[src/rtl/demux_stream_1xn.sv]
// demux_stream_1xn: registered 1-to-N valid/ready stream demultiplexer.
// Each channel has a one-entry holding register. Broadcast mode loads every channel at once.
module demux_stream_1xn #(
  parameter int WIDTH = 8,
  parameter int N     = 8,
  parameter int SEL_W = 3
) (
  input  logic               clk,
  input  logic               rst_n,
  input  logic [WIDTH-1:0]   Din,
  input  logic [SEL_W-1:0]   S,
  input  logic               Bcast,
  input  logic               Din_valid,
  output logic               Din_ready,
  output logic [N*WIDTH-1:0] Y,
  output logic [N-1:0]       Y_valid,
  input  logic [N-1:0]       Y_ready,
  output logic               Drop
);

  logic [N-1:0][WIDTH-1:0] y_r;
  logic [N-1:0]            y_valid_r;
  logic                    drop_r;

  logic [N-1:0]            free_s;
  logic [N-1:0]            sel_s;
  logic [N-1:0]            load_s;
  logic                    in_range_s;
  logic                    ready_s;
  logic                    accept_s;
  logic                    drop_s;

  // Channel free flags and one-hot decode of S; an out-of-range S decodes to all zeros
  always_comb begin
    free_s = ~y_valid_r | Y_ready;
    sel_s  = {N{1'b0}};
    for (int i = 0; i < N; i++) begin
      if (S == SEL_W'(i)) begin
        sel_s[i] = 1'b1;
      end else begin
        sel_s[i] = 1'b0;
      end
    end
  end

  // Handshake and per-channel load decision
  always_comb begin
    in_range_s = |sel_s;
    ready_s    = 1'b0;
    load_s     = {N{1'b0}};
    drop_s     = 1'b0;
    if (!rst_n) begin
      ready_s = 1'b0;
    end else if (Bcast) begin
      ready_s = &free_s;
    end else if (in_range_s) begin
      ready_s = |(sel_s & free_s);
    end else begin
      ready_s = 1'b1;
    end
    accept_s = Din_valid & ready_s;
    if (!accept_s) begin
      load_s = {N{1'b0}};
      drop_s = 1'b0;
    end else if (Bcast) begin
      load_s = {N{1'b1}};
      drop_s = 1'b0;
    end else begin
      load_s = sel_s;
      drop_s = ~in_range_s;
    end
  end

  // Holding registers: a load wins over a drain, so a channel can sustain one word per cycle
  always_ff @(posedge clk or negedge rst_n) begin
    if (!rst_n) begin
      y_r       <= {(N*WIDTH){1'b0}};
      y_valid_r <= {N{1'b0}};
      drop_r    <= 1'b0;
    end else begin
      for (int i = 0; i < N; i++) begin
        if (load_s[i]) begin
          y_r[i]       <= Din;
          y_valid_r[i] <= 1'b1;
        end else if (Y_ready[i]) begin
          y_valid_r[i] <= 1'b0;
        end else begin
          y_valid_r[i] <= y_valid_r[i];
        end
      end
      drop_r <= drop_s;
    end
  end

  assign Din_ready = ready_s;
  assign Y         = y_r;
  assign Y_valid   = y_valid_r;
  assign Drop      = drop_r;

endmodule

[config.mk]
export PLATFORM = ihp-sg13g2
export DESIGN_NAME = demux_stream_1xn
export DESIGN_NICKNAME = d
export VERILOG_FILES = /design/src/rtl/demux_stream_1xn.sv
export SDC_FILE = /design/constraint.sdc
export NUM_CORES = 1
export LEC_CHECK = 0
export BUFFER_PORTS_ARGS = -buffer_cell sg13g2_buf_2
export CAP_MARGIN = 15
export CORE_ASPECT_RATIO = 0.5
export CORE_MARGIN = 20
export CORE_UTILIZATION = 46
export CTS_CLUSTER_DIAMETER = 40
export DETAILED_ROUTE_END_ITERATION = 7
export PLACE_DENSITY = 0.74
export SYNTH_ARGS = -nofsm -noshare
export SYNTH_HDL_FRONTEND = slang
export SYNTH_SLANG_ARGS = --single-unit
[constraint.sdc]
create_clock -name clk -period 1.2 [get_ports clk]
set_clock_uncertainty 0.1 [all_clocks]
set_input_delay 0.06 -clock clk [delete_from_list [all_inputs] [get_ports clk]]
set_output_delay 0.06 -clock clk [all_outputs]
set_load 0.005 [all_outputs]
==> flow_metrics.env, run 1 <==
export IMPL_outcome="finished, violations left"
export IMPL_violations="fanout limit, setup timing"
export IMPL_syn_area_mm2=0.00542
export IMPL_drc=0
export IMPL_synthDistinctLibCells=23
export IMPL_hold_class="input port to flop"
export IMPL_initial_core_util=0.493
export IMPL_fin_nets=424
export IMPL_first_pass_iters=4
export IMPL_overflow=0
export IMPL_ys_seq_area_frac=0.651
export IMPL_yosysWarnings=1
export IMPL_ios=97
export IMPL_rows=19
export IMPL_die_width_um=194
export IMPL_path_clk_slew_ns=0.03
export IMPL_rsz0062_at_grt="true"
export IMPL_cellPowerDensity_mw_per_mm2=1090
export IMPL_syn_to_final_growth_pct=45.5
export IMPL_cts_root_buf="buf_8"
export IMPL_grt_pass1_wl_um=18700
export IMPL_p_leak_nw=275
export IMPL_grt_pass1_vias=2562
export IMPL_cts_buffer_depth=2
export IMPL_cp_start_kind="flop"
export IMPL_grt_max_degree=17
export IMPL_swShare=0.180
export IMPL_relSlewSlack=0.904
export IMPL_synth_compound_area_frac=0.0221
export IMPL_pwr_share_clk=0.330
export IMPL_period_share=1.19
export IMPL_period_needed_ns=1.43
export IMPL_wl_per_cell_um=30.8
export IMPL_combPwrFrac=0.152
export IMPL_wl_metal4_um=317
export IMPL_metal2_length_um=6820
export IMPL_vias=2327
export IMPL_synth_comb_area_leader="multiplexers"
export IMPL_use_metal4=0.000982
export IMPL_synth_simple_gate_area_frac=0.0773
export IMPL_hold_violations=0
export IMPL_antenna_found_initial=0
export IMPL_clkLatencyLatePin_ns=0.29
export IMPL_worst_slew_pin_slew_ns=0.240
export IMPL_nFillCells=441
export IMPL_crit_start="Y_valid[7]$_DFFE_PN0P_"
export IMPL_portBuffers=95
export IMPL_synth_seq_cells=72
export IMPL_r2r_start="Y_valid[0]$_DFFE_PN0P_"
export IMPL_grtUsagemetal3=0.123
export IMPL_routed_wl_um=12600
export IMPL_yosys_area_top_type="dfrbpq_1"
export IMPL_setup_ws_ns=-0.228
export IMPL_worst_ir_drop_vdd_mv=14.5
export IMPL_p_int_w=0.00702
export IMPL_fmax_ghz=0.700
export IMPL_synth_area_leaders="dfrbpq_1, mux2_1, buf_4"
export IMPL_gr_max_usage_layer="Metal2"
export IMPL_cts_tree="done"
export IMPL_sequentialPowerShare=0.518
export IMPL_clock_sinks=72
export IMPL_grtUsagemetal2=0.181
export IMPL_whs_ns=0.0414
export IMPL_min_delay_start="Y_ready[7]"
export IMPL_path_max_fanout=3
export IMPL_synth_top_area_frac=0.651
export IMPL_tap_cells=0
export IMPL_drtIter0Drc=138
export IMPL_syn_nets=229
export IMPL_syn_inst=206
export IMPL_vias_per_cell=5.72
export IMPL_synth_area_per_cell_um2=26.3
export IMPL_layout_common_cells="buf_2, dfrbpq_1, mux2_1, buf_1"
export IMPL_cts_max_level=4
export IMPL_setup_viol=73
export IMPL_switchingPower_w=0.00154
export IMPL_core_mm2=0.0110
export IMPL_final_common_cell="buf_2"
export IMPL_required_ns=1.04
export IMPL_die_h_um=117
export IMPL_die_area_mm2=0.0226
export IMPL_crit_arrival_ns=1.27
export IMPL_drv_fanout=1
export IMPL_synth_xor_area_share=0
export IMPL_grt_use_total=0.0747
export IMPL_antenna_cells=0
export IMPL_synth_mux_area_frac=0.214
export IMPL_design_power_total_w=0.00856
export IMPL_finalMaxSlewViolations=0
export IMPL_dp_hpwl_um=9210
export IMPL_end_kind="output pin"
export IMPL_wl_metal3_um=5410
export IMPL_gp_congestion=0.520
export IMPL_final_antenna_net_count=0
export IMPL_critPathKind="flop to output pin"
export IMPL_cap_violations=0
export IMPL_cts_buffers_inserted=17
export IMPL_layout_drive_gt1_share=0.349
## stage by stage
step,utilization,TNS [ns],worst slack [ns],instances,cell area (um^2)
after floorplan,-,0,0.000692,206,5420
after global placement,0.607,-7.70,-0.145,351,6680
after detailed placement,0.607,-10.32,-0.193,351,6680
after CTS,0.709,-11.04,-0.194,398,7790
after global routing,0.717,-19.49,-0.306,407,7890
final,0.717,-13.41,-0.228,407,7890
## state kept, by name, indices dropped and copies added, names as in the netlist
| name | count |
|---|---|
| Y | 64 |
| Y_valid | 8 |
## critical path, stage by stage, from the launching register on
cell and delay (ns):
dfrbpq_1 0.17, nand2b_1 0.06, and3_1 0.14, nand4_1 0.18, buf_1 0.12, buf_1 0.06, buf_1 0.06, a21oi_1 0.08
buf_2 0.10
## synthesized netlist by cell type, drive strengths merged
cell and n:
dfrbpq 72, mux2 64, buf 12, nand2 10, nand4 10, nand2b 9
a21o 7, and2 3, inv 3, nand3 3, a22oi 2, nor2 2
nor3 2, or2 2, a21oi 1, and3 1, and4 1, nor2b 1
tielo 1
## final timing paths
| path | endpoint | slack [ns] | depth (start not counted) |
|---|---|---|---|
| setup / recovery | Din_ready | -0.23 | 8 |
| hold / removal | Y_valid[7]$_DFFE_PN0P_ | 0.04 | 5 |
| setup reg to reg | Y[25]$_DFFE_PN0P_ | -0.21 | 10 |
| hold reg to reg | Y[0]$_DFFE_PN0P_ | 0.22 | 1 |
| max in group asynchronous | Y[52]$_DFFE_PN0P_ | 0.19 | 4 |
| min in group asynchronous | Y[8]$_DFFE_PN0P_ | 0.25 | 2 |
## power by group through the flow
stage	clock, W	sequential, W	combinational (W)
6_report	0.00282	0.00444	0.00130
2_1_floorplan	0	0.00443	0.000466
5_1_grt	0.00294	0.00449	0.00142
3_5_place_dp	0	0.00446	0.00128
3_3_place_gp	0	0.00445	0.00125
4_1_cts	0.00285	0.00445	0.00133
## routing by layer
metal / part of all wire / vias to the layer above
Metal4: 0.025 / 0
Metal1: - / 1190
Metal5: 0 / -
Metal2: 0.54 / 1093
Metal3: 0.43 / 44
## cell type report
class	instances	area (um^2)	share of cell area
tie cells	1	7.26	0.000920
flip-flops and latches	72	3530	0.447
clock inverters	8	43.5	0.00552
repair buffers	188	1820	0.231
clock buffers	17	749	0.0950
multi-input cells	118	1720	0.218
inverters	3	16.3	0.00207
## cells by family (layout without fill, tap and decap cells)
| kind of cell | after synthesis | after routing |
|---|---|---|
| DFF | 72 | 72 |
| muxes | 64 | 64 |
| and+or+nand+nor | 44 | 44 |
| buffers and inverters | 15 | 216 |
| AOI/OAI and AO/OA | 10 | 10 |
| other | 1 | 1 |
## timing repair
action / in CTS / in global routing
setup endpoints to repair: 73 / 73
setup buffers: 8 / 9
hold buffers: 15 / 1
pin swaps: 8 / 8
resized for setup: 7 / 7
hold endpoints to repair: 73 / 8
No activity file was read; power rests on OpenSTA's default activity.
==> inputs of run 2 (changes only) <==
CORE_UTILIZATION = 35   (was 46)
PLACE_DENSITY = 0.58   (was 0.74)
==> flow_metrics.env, run 2 (synthesis gave the netlist of run 1 again) <==
export IMPL_slowest_stage="nand4_1"
export IMPL_clkLatencyLatePin_ns=0.29
export IMPL_period_share=1.17
export IMPL_cts_max_level=4
export IMPL_grt_pass1_vias=2515
export IMPL_die_h_um=128
export IMPL_largest_reg_flops=64
export IMPL_rsz0062_at_grt="true"
export IMPL_gp_congestion=0.490
export IMPL_grt_use_total=0.0633
export IMPL_overflow=0
export IMPL_fin_cells=406
export IMPL_rows=22
export IMPL_period_needed_ns=1.40
export IMPL_wl_per_cell_um=31.6
export IMPL_vias=2250
export IMPL_drc=0
export IMPL_critPathMaxStageDelay_ns=0.20
export IMPL_nFillCells=769
export IMPL_cp_start_kind="flop"
export IMPL_path_cells="nand2b_1, and4_1, nand4_1, nand2_2, nand4_1, buf_4, mux2_1"
export IMPL_layout_drive_gt1_share=0.360
export IMPL_path_max_fanout=8
export IMPL_switchingPower_w=0.00155
export IMPL_ff2ff_path_depth=7
export IMPL_hold_violations=0
export IMPL_die_area_mm2=0.0276
export IMPL_cap_violations=0
export IMPL_drv_fanout=1
export IMPL_cts_root_buf="buf_8"
export IMPL_routed_wl_um=12800
export IMPL_die_width_um=216
export IMPL_initial_core_util=0.371
export IMPL_holdPathStages=5
export IMPL_fin_nets=423
export IMPL_antenna_found_initial=0
export IMPL_setup_ws_ns=-0.202
export IMPL_grt_max_degree=17
export IMPL_pwr_share_clk=0.331
export IMPL_cts_buffer_depth=2
export IMPL_grt_pass1_wl_um=18900
export IMPL_worst_slew_pin_slew_ns=0.243
export IMPL_tap_cells=0
export IMPL_antenna_cells=0
export IMPL_required_ns=1.27
export IMPL_portBuffers=95
export IMPL_first_pass_iters=4
export IMPL_sequentialPowerShare=0.517
export IMPL_cellPowerDensity_mw_per_mm2=1080
export IMPL_hold_class="input port to flop"
export IMPL_layout_common_cells="buf_2, dfrbpq_1, mux2_1, buf_1, buf_16"
export IMPL_worst_ir_drop_vdd_mv=21.2
export IMPL_whs_ns=0.0534
export IMPL_setup_viol=73
export IMPL_p_leak_nw=490
export IMPL_finalMaxSlewViolations=0
export IMPL_cts_buffers_inserted=17
export IMPL_placed_area_mm2=0.00668
export IMPL_clock_sinks=72
export IMPL_ios=97
export IMPL_path_clk_slew_ns=0.03
export IMPL_cts_tree="done"
export IMPL_end_kind="flop"
export IMPL_drtIter0Drc=80
export IMPL_place_inst=351
export IMPL_outcome="finished, violations left"
export IMPL_syn_to_final_growth_pct=45.9
export IMPL_design_area_mm2=0.00791
export IMPL_swShare=0.180
export IMPL_crit_top_cell="nand4_1"
export IMPL_relSlewSlack=0.903
export IMPL_vias_per_cell=5.54
export IMPL_combPwrFrac=0.152
export IMPL_final_antenna_net_count=0
export IMPL_p_int_w=0.00703
export IMPL_fmax_ghz=0.713
export IMPL_violations="fanout limit, setup timing"
export IMPL_critPathKind="flop to flop"
export IMPL_dp_hpwl_um=9610
export IMPL_crit_arrival_ns=1.47
export IMPL_core_mm2=0.0146
export IMPL_final_common_cell="buf_2"
run 2: cell type report:
| type | instances | area (um^2) | share of cell area |
|---|---|---|---|
| clock buffer | 17 | 749 | 0.0948 |
| timing repair buffer | 187 | 1830 | 0.232 |
| inverter | 3 | 16.3 | 0.00207 |
| clock inverter | 8 | 43.5 | 0.00551 |
| sequential | 72 | 3530 | 0.446 |
| multi-input combinational | 118 | 1730 | 0.219 |
| tie | 1 | 7.26 | 0.000918 |
run 2: power by group through the flow:
stage / combinational, W / clock [W] / sequential, W
after floorplan: 0.000466 / 0 / 0.00443
after global placement: 0.00128 / 0 / 0.00445
after detailed placement: 0.00129 / 0 / 0.00446
after CTS: 0.00133 / 0.00287 / 0.00444
after global routing: 0.00143 / 0.00297 / 0.00449
final: 0.00130 / 0.00284 / 0.00443
run 2: final timing paths:
path                                          endpoint                   start  slack, ns
worst max-delay path                 Y[61]$_DFFE_PN0P_  Y_valid[2]$_DFFE_PN0P_      -0.20
worst min-delay path            Y_valid[1]$_DFFE_PN0P_              Y_ready[1]       0.05
worst max register to register       Y[61]$_DFFE_PN0P_  Y_valid[2]$_DFFE_PN0P_      -0.20
worst min register to register        Y[2]$_DFFE_PN0P_        Y[2]$_DFFE_PN0P_       0.21
max in group asynchronous            Y[11]$_DFFE_PN0P_                   rst_n       0.09
min in group asynchronous       Y_valid[0]$_DFFE_PN0P_                   rst_n       0.27
run 2: what timing repair did:
item	in CTS	in global routing
gates resized for setup	7	14
pin swaps	15	11
setup endpoints to repair	73	73
setup buffers	5	13
hold buffers	15	0
hold endpoints to repair	73	0
run 2: through the flow:
stage	util	worst slack [ns]	TNS [ns]	power, W
6_report	0.541	-0.202	-11.26	0.00857
5_1_grt	0.541	-0.291	-17.04	0.00889
4_1_cts	0.532	-0.185	-10.29	0.00864
3_5_place_dp	0.457	-0.184	-10.22	0.00575
3_3_place_gp	0.457	-0.220	-9.99	0.00573
2_1_floorplan	-	0.000692	0	0.00489
run 2: per-layer routing:
layer / global-route usage / up-vias / routed length, um
Metal3: 0.103 / 27 / 5610
Metal2: 0.157 / 1043 / 7150
Metal4: 0 / 0 / 81
Metal5: 0 / - / 0
Metal1: - / 1180 / -
run 2: critical path, delay by kind of cell, from the launching register on:
family / cells / cell delay (ns)
flip-flops: 1 / 0.17
multiplexers: 1 / 0.15
AND/OR/NAND/NOR: 5 / 0.68
buffers and inverters: 1 / 0.17
==> inputs of run 3 (changes only) <==
CORE_UTILIZATION = 46   (was 35)
CTS_BUF_LIST = sg13g2_buf_16   (was unset)
PLACE_DENSITY = 0.74   (was 0.58)
==> flow_metrics.env, run 3 (synthesis gave the netlist of run 1 again) <==
export IMPL_end_kind="flop"
export IMPL_vias_per_cell=5.99
export IMPL_wl_per_cell_um=33.2
export IMPL_pwr_share_clk=0.332
export IMPL_antenna_found_initial=0
export IMPL_layout_drive_gt1_share=0.351
export IMPL_drv_fanout=1
export IMPL_portBuffers=95
export IMPL_cp_start_kind="flop"
export IMPL_tap_cells=0
export IMPL_final_common_cell="buf_2"
export IMPL_whs_ns=0.0360
export IMPL_outcome="finished, violations left"
export IMPL_cts_root_buf="buf_16"
export IMPL_drtIter0Drc=179
export IMPL_required_ns=1.18
export IMPL_violations="fanout limit, setup timing"
export IMPL_grt_pass1_vias=2535
export IMPL_drc=0
export IMPL_fmax_ghz=0.659
export IMPL_grt_pass1_wl_um=19100
export IMPL_swShare=0.186
export IMPL_sequentialPowerShare=0.513
export IMPL_p_leak_nw=276
export IMPL_dp_hpwl_um=9210
export IMPL_crit_top_cell="nand4_1"
export IMPL_crit_family="simple AND/OR/NAND/NOR gates"
export IMPL_combPwrFrac=0.154
export IMPL_grt_use_total=0.0769
export IMPL_core_mm2=0.0110
export IMPL_worst_slew_pin_slew_ns=0.248
export IMPL_die_h_um=117
export IMPL_final_antenna_net_count=0
export IMPL_critPathKind="flop to flop"
export IMPL_cts_max_level=4
export IMPL_vias=2473
export IMPL_hold_violations=0
export IMPL_first_pass_iters=5
export IMPL_die_width_um=194
export IMPL_cts_buffers_inserted=17
export IMPL_place_ws_ns=-0.193
export IMPL_initial_core_util=0.493
export IMPL_layout_common_cells="buf_2, dfrbpq_1, buf_1, mux2_1, buf_16"
export IMPL_cap_violations=0
export IMPL_gp_congestion=0.520
export IMPL_crit_arrival_ns=1.50
export IMPL_ios=97
export IMPL_setup_ws_ns=-0.317
export IMPL_rsz0062_at_grt="true"
export IMPL_path_cells="nand2b_2, and4_1, nand4_1, nand2_2, buf_1, nand4_1, buf_2, mux2_1"
export IMPL_syn_to_final_growth_pct=46.4
export IMPL_slowest_stage="nand4_1"
export IMPL_path_max_fanout=5
export IMPL_antenna_cells=0
export IMPL_hold_class="input port to flop"
export IMPL_cts_tree="done"
export IMPL_path_clk_slew_ns=0.02
export IMPL_routed_wl_um=13700
export IMPL_p_int_w=0.00708
export IMPL_finalMaxSlewViolations=0
export IMPL_period_share=1.26
export IMPL_setup_viol=73
export IMPL_clock_sinks=72
export IMPL_cellPowerDensity_mw_per_mm2=1100
export IMPL_rows=19
export IMPL_overflow=0
export IMPL_path_buf_inv=2
export IMPL_fin_util=0.721
export IMPL_worst_ir_drop_vdd_mv=8.62
export IMPL_critPathMaxStageDelay_ns=0.19
export IMPL_die_area_mm2=0.0226
export IMPL_clkLatencyLatePin_ns=0.21
export IMPL_relSlewSlack=0.901
export IMPL_largest_reg_flops=64
export IMPL_cts_buffer_depth=2
export IMPL_fin_nets=430
export IMPL_switchingPower_w=0.00162
export IMPL_grt_max_degree=17
export IMPL_period_needed_ns=1.52
-- run 3: changes by cell type in the layout (fill, tap and decap cells not counted), sizes merged --
cell / delta
dlygate4sd3: -5
buf: +12
-- run 3: cell type report --
| cell class | instances | area (um^2) |
|---|---|---|
| flip-flops and latches | 72 | 3530 |
| clock inverters | 8 | 43.5 |
| tie cells | 1 | 7.26 |
| clock buffers | 17 | 771 |
| fillers | 420 | 3060 |
| inverters | 3 | 16.3 |
| repair buffers | 194 | 1850 |
| multi-input cells | 118 | 1720 |
-- run 3: final timing paths --
kind	from	end	slack, ns	depth (start not counted)
worst max-delay path	Y_valid[3]$_DFFE_PN0P_	Y[56]$_DFFE_PN0P_	-0.32	8
worst min-delay path	Y_ready[2]	Y_valid[2]$_DFFE_PN0P_	0.04	4
worst max register to register	Y_valid[3]$_DFFE_PN0P_	Y[56]$_DFFE_PN0P_	-0.32	8
worst min register to register	Y[0]$_DFFE_PN0P_	Y[0]$_DFFE_PN0P_	0.21	1
max in group asynchronous	rst_n	Y[4]$_DFFE_PN0P_	0.49	3
min in group asynchronous	rst_n	Y[61]$_DFFE_PN0P_	0.18	2
-- run 3: power by group through the flow --
stage	clock, W	sequential [W]	combinational [W]
floorplan	0	0.00443	0.000466
global placement	0	0.00445	0.00125
detailed placement	0	0.00446	0.00128
CTS	0.00290	0.00445	0.00133
global route	0.00300	0.00452	0.00146
finish	0.00289	0.00446	0.00134
-- run 3: repair_timing --
action                                  4_1_cts  5_1_grt
setup buffers                                17       17
gates resized for setup                       9       11
pin swaps                                     9       10
hold endpoints to repair                     56        3
hold buffers                                  9        1
endpoints found under the setup margin       73       73
-- run 3: metal layers --
metal / up-vias / wire (um) / global-route usage
Metal1: 1205 / - / -
Metal2: 1186 / 7560 / 0.189
Metal3: 80 / 5650 / 0.124
Metal4: 2 / 513 / 0.00118
Metal5: - / 1 / 0
-- run 3: through the flow --
| step | instance area (um^2) | TNS, ns | std cells | total power, W |
|---|---|---|---|---|
| 6_report | 7930 | -18.29 | 413 | 0.00870 |
| 2_1_floorplan | 5420 | 0 | 206 | 0.00489 |
| 3_5_place_dp | 6680 | -10.32 | 351 | 0.00573 |
| 4_1_cts | 7790 | -10.05 | 400 | 0.00868 |
| 5_1_grt | 7930 | -23.46 | 413 | 0.00898 |
| 3_3_place_gp | 6680 | -7.70 | 351 | 0.00569 |
-- run 3: tightest hold or removal path, stage by stage --
cell and delay (ns):
buf_2 0.05, nand2b_1 0.07, buf_1 0.08, nand2_1 0.05
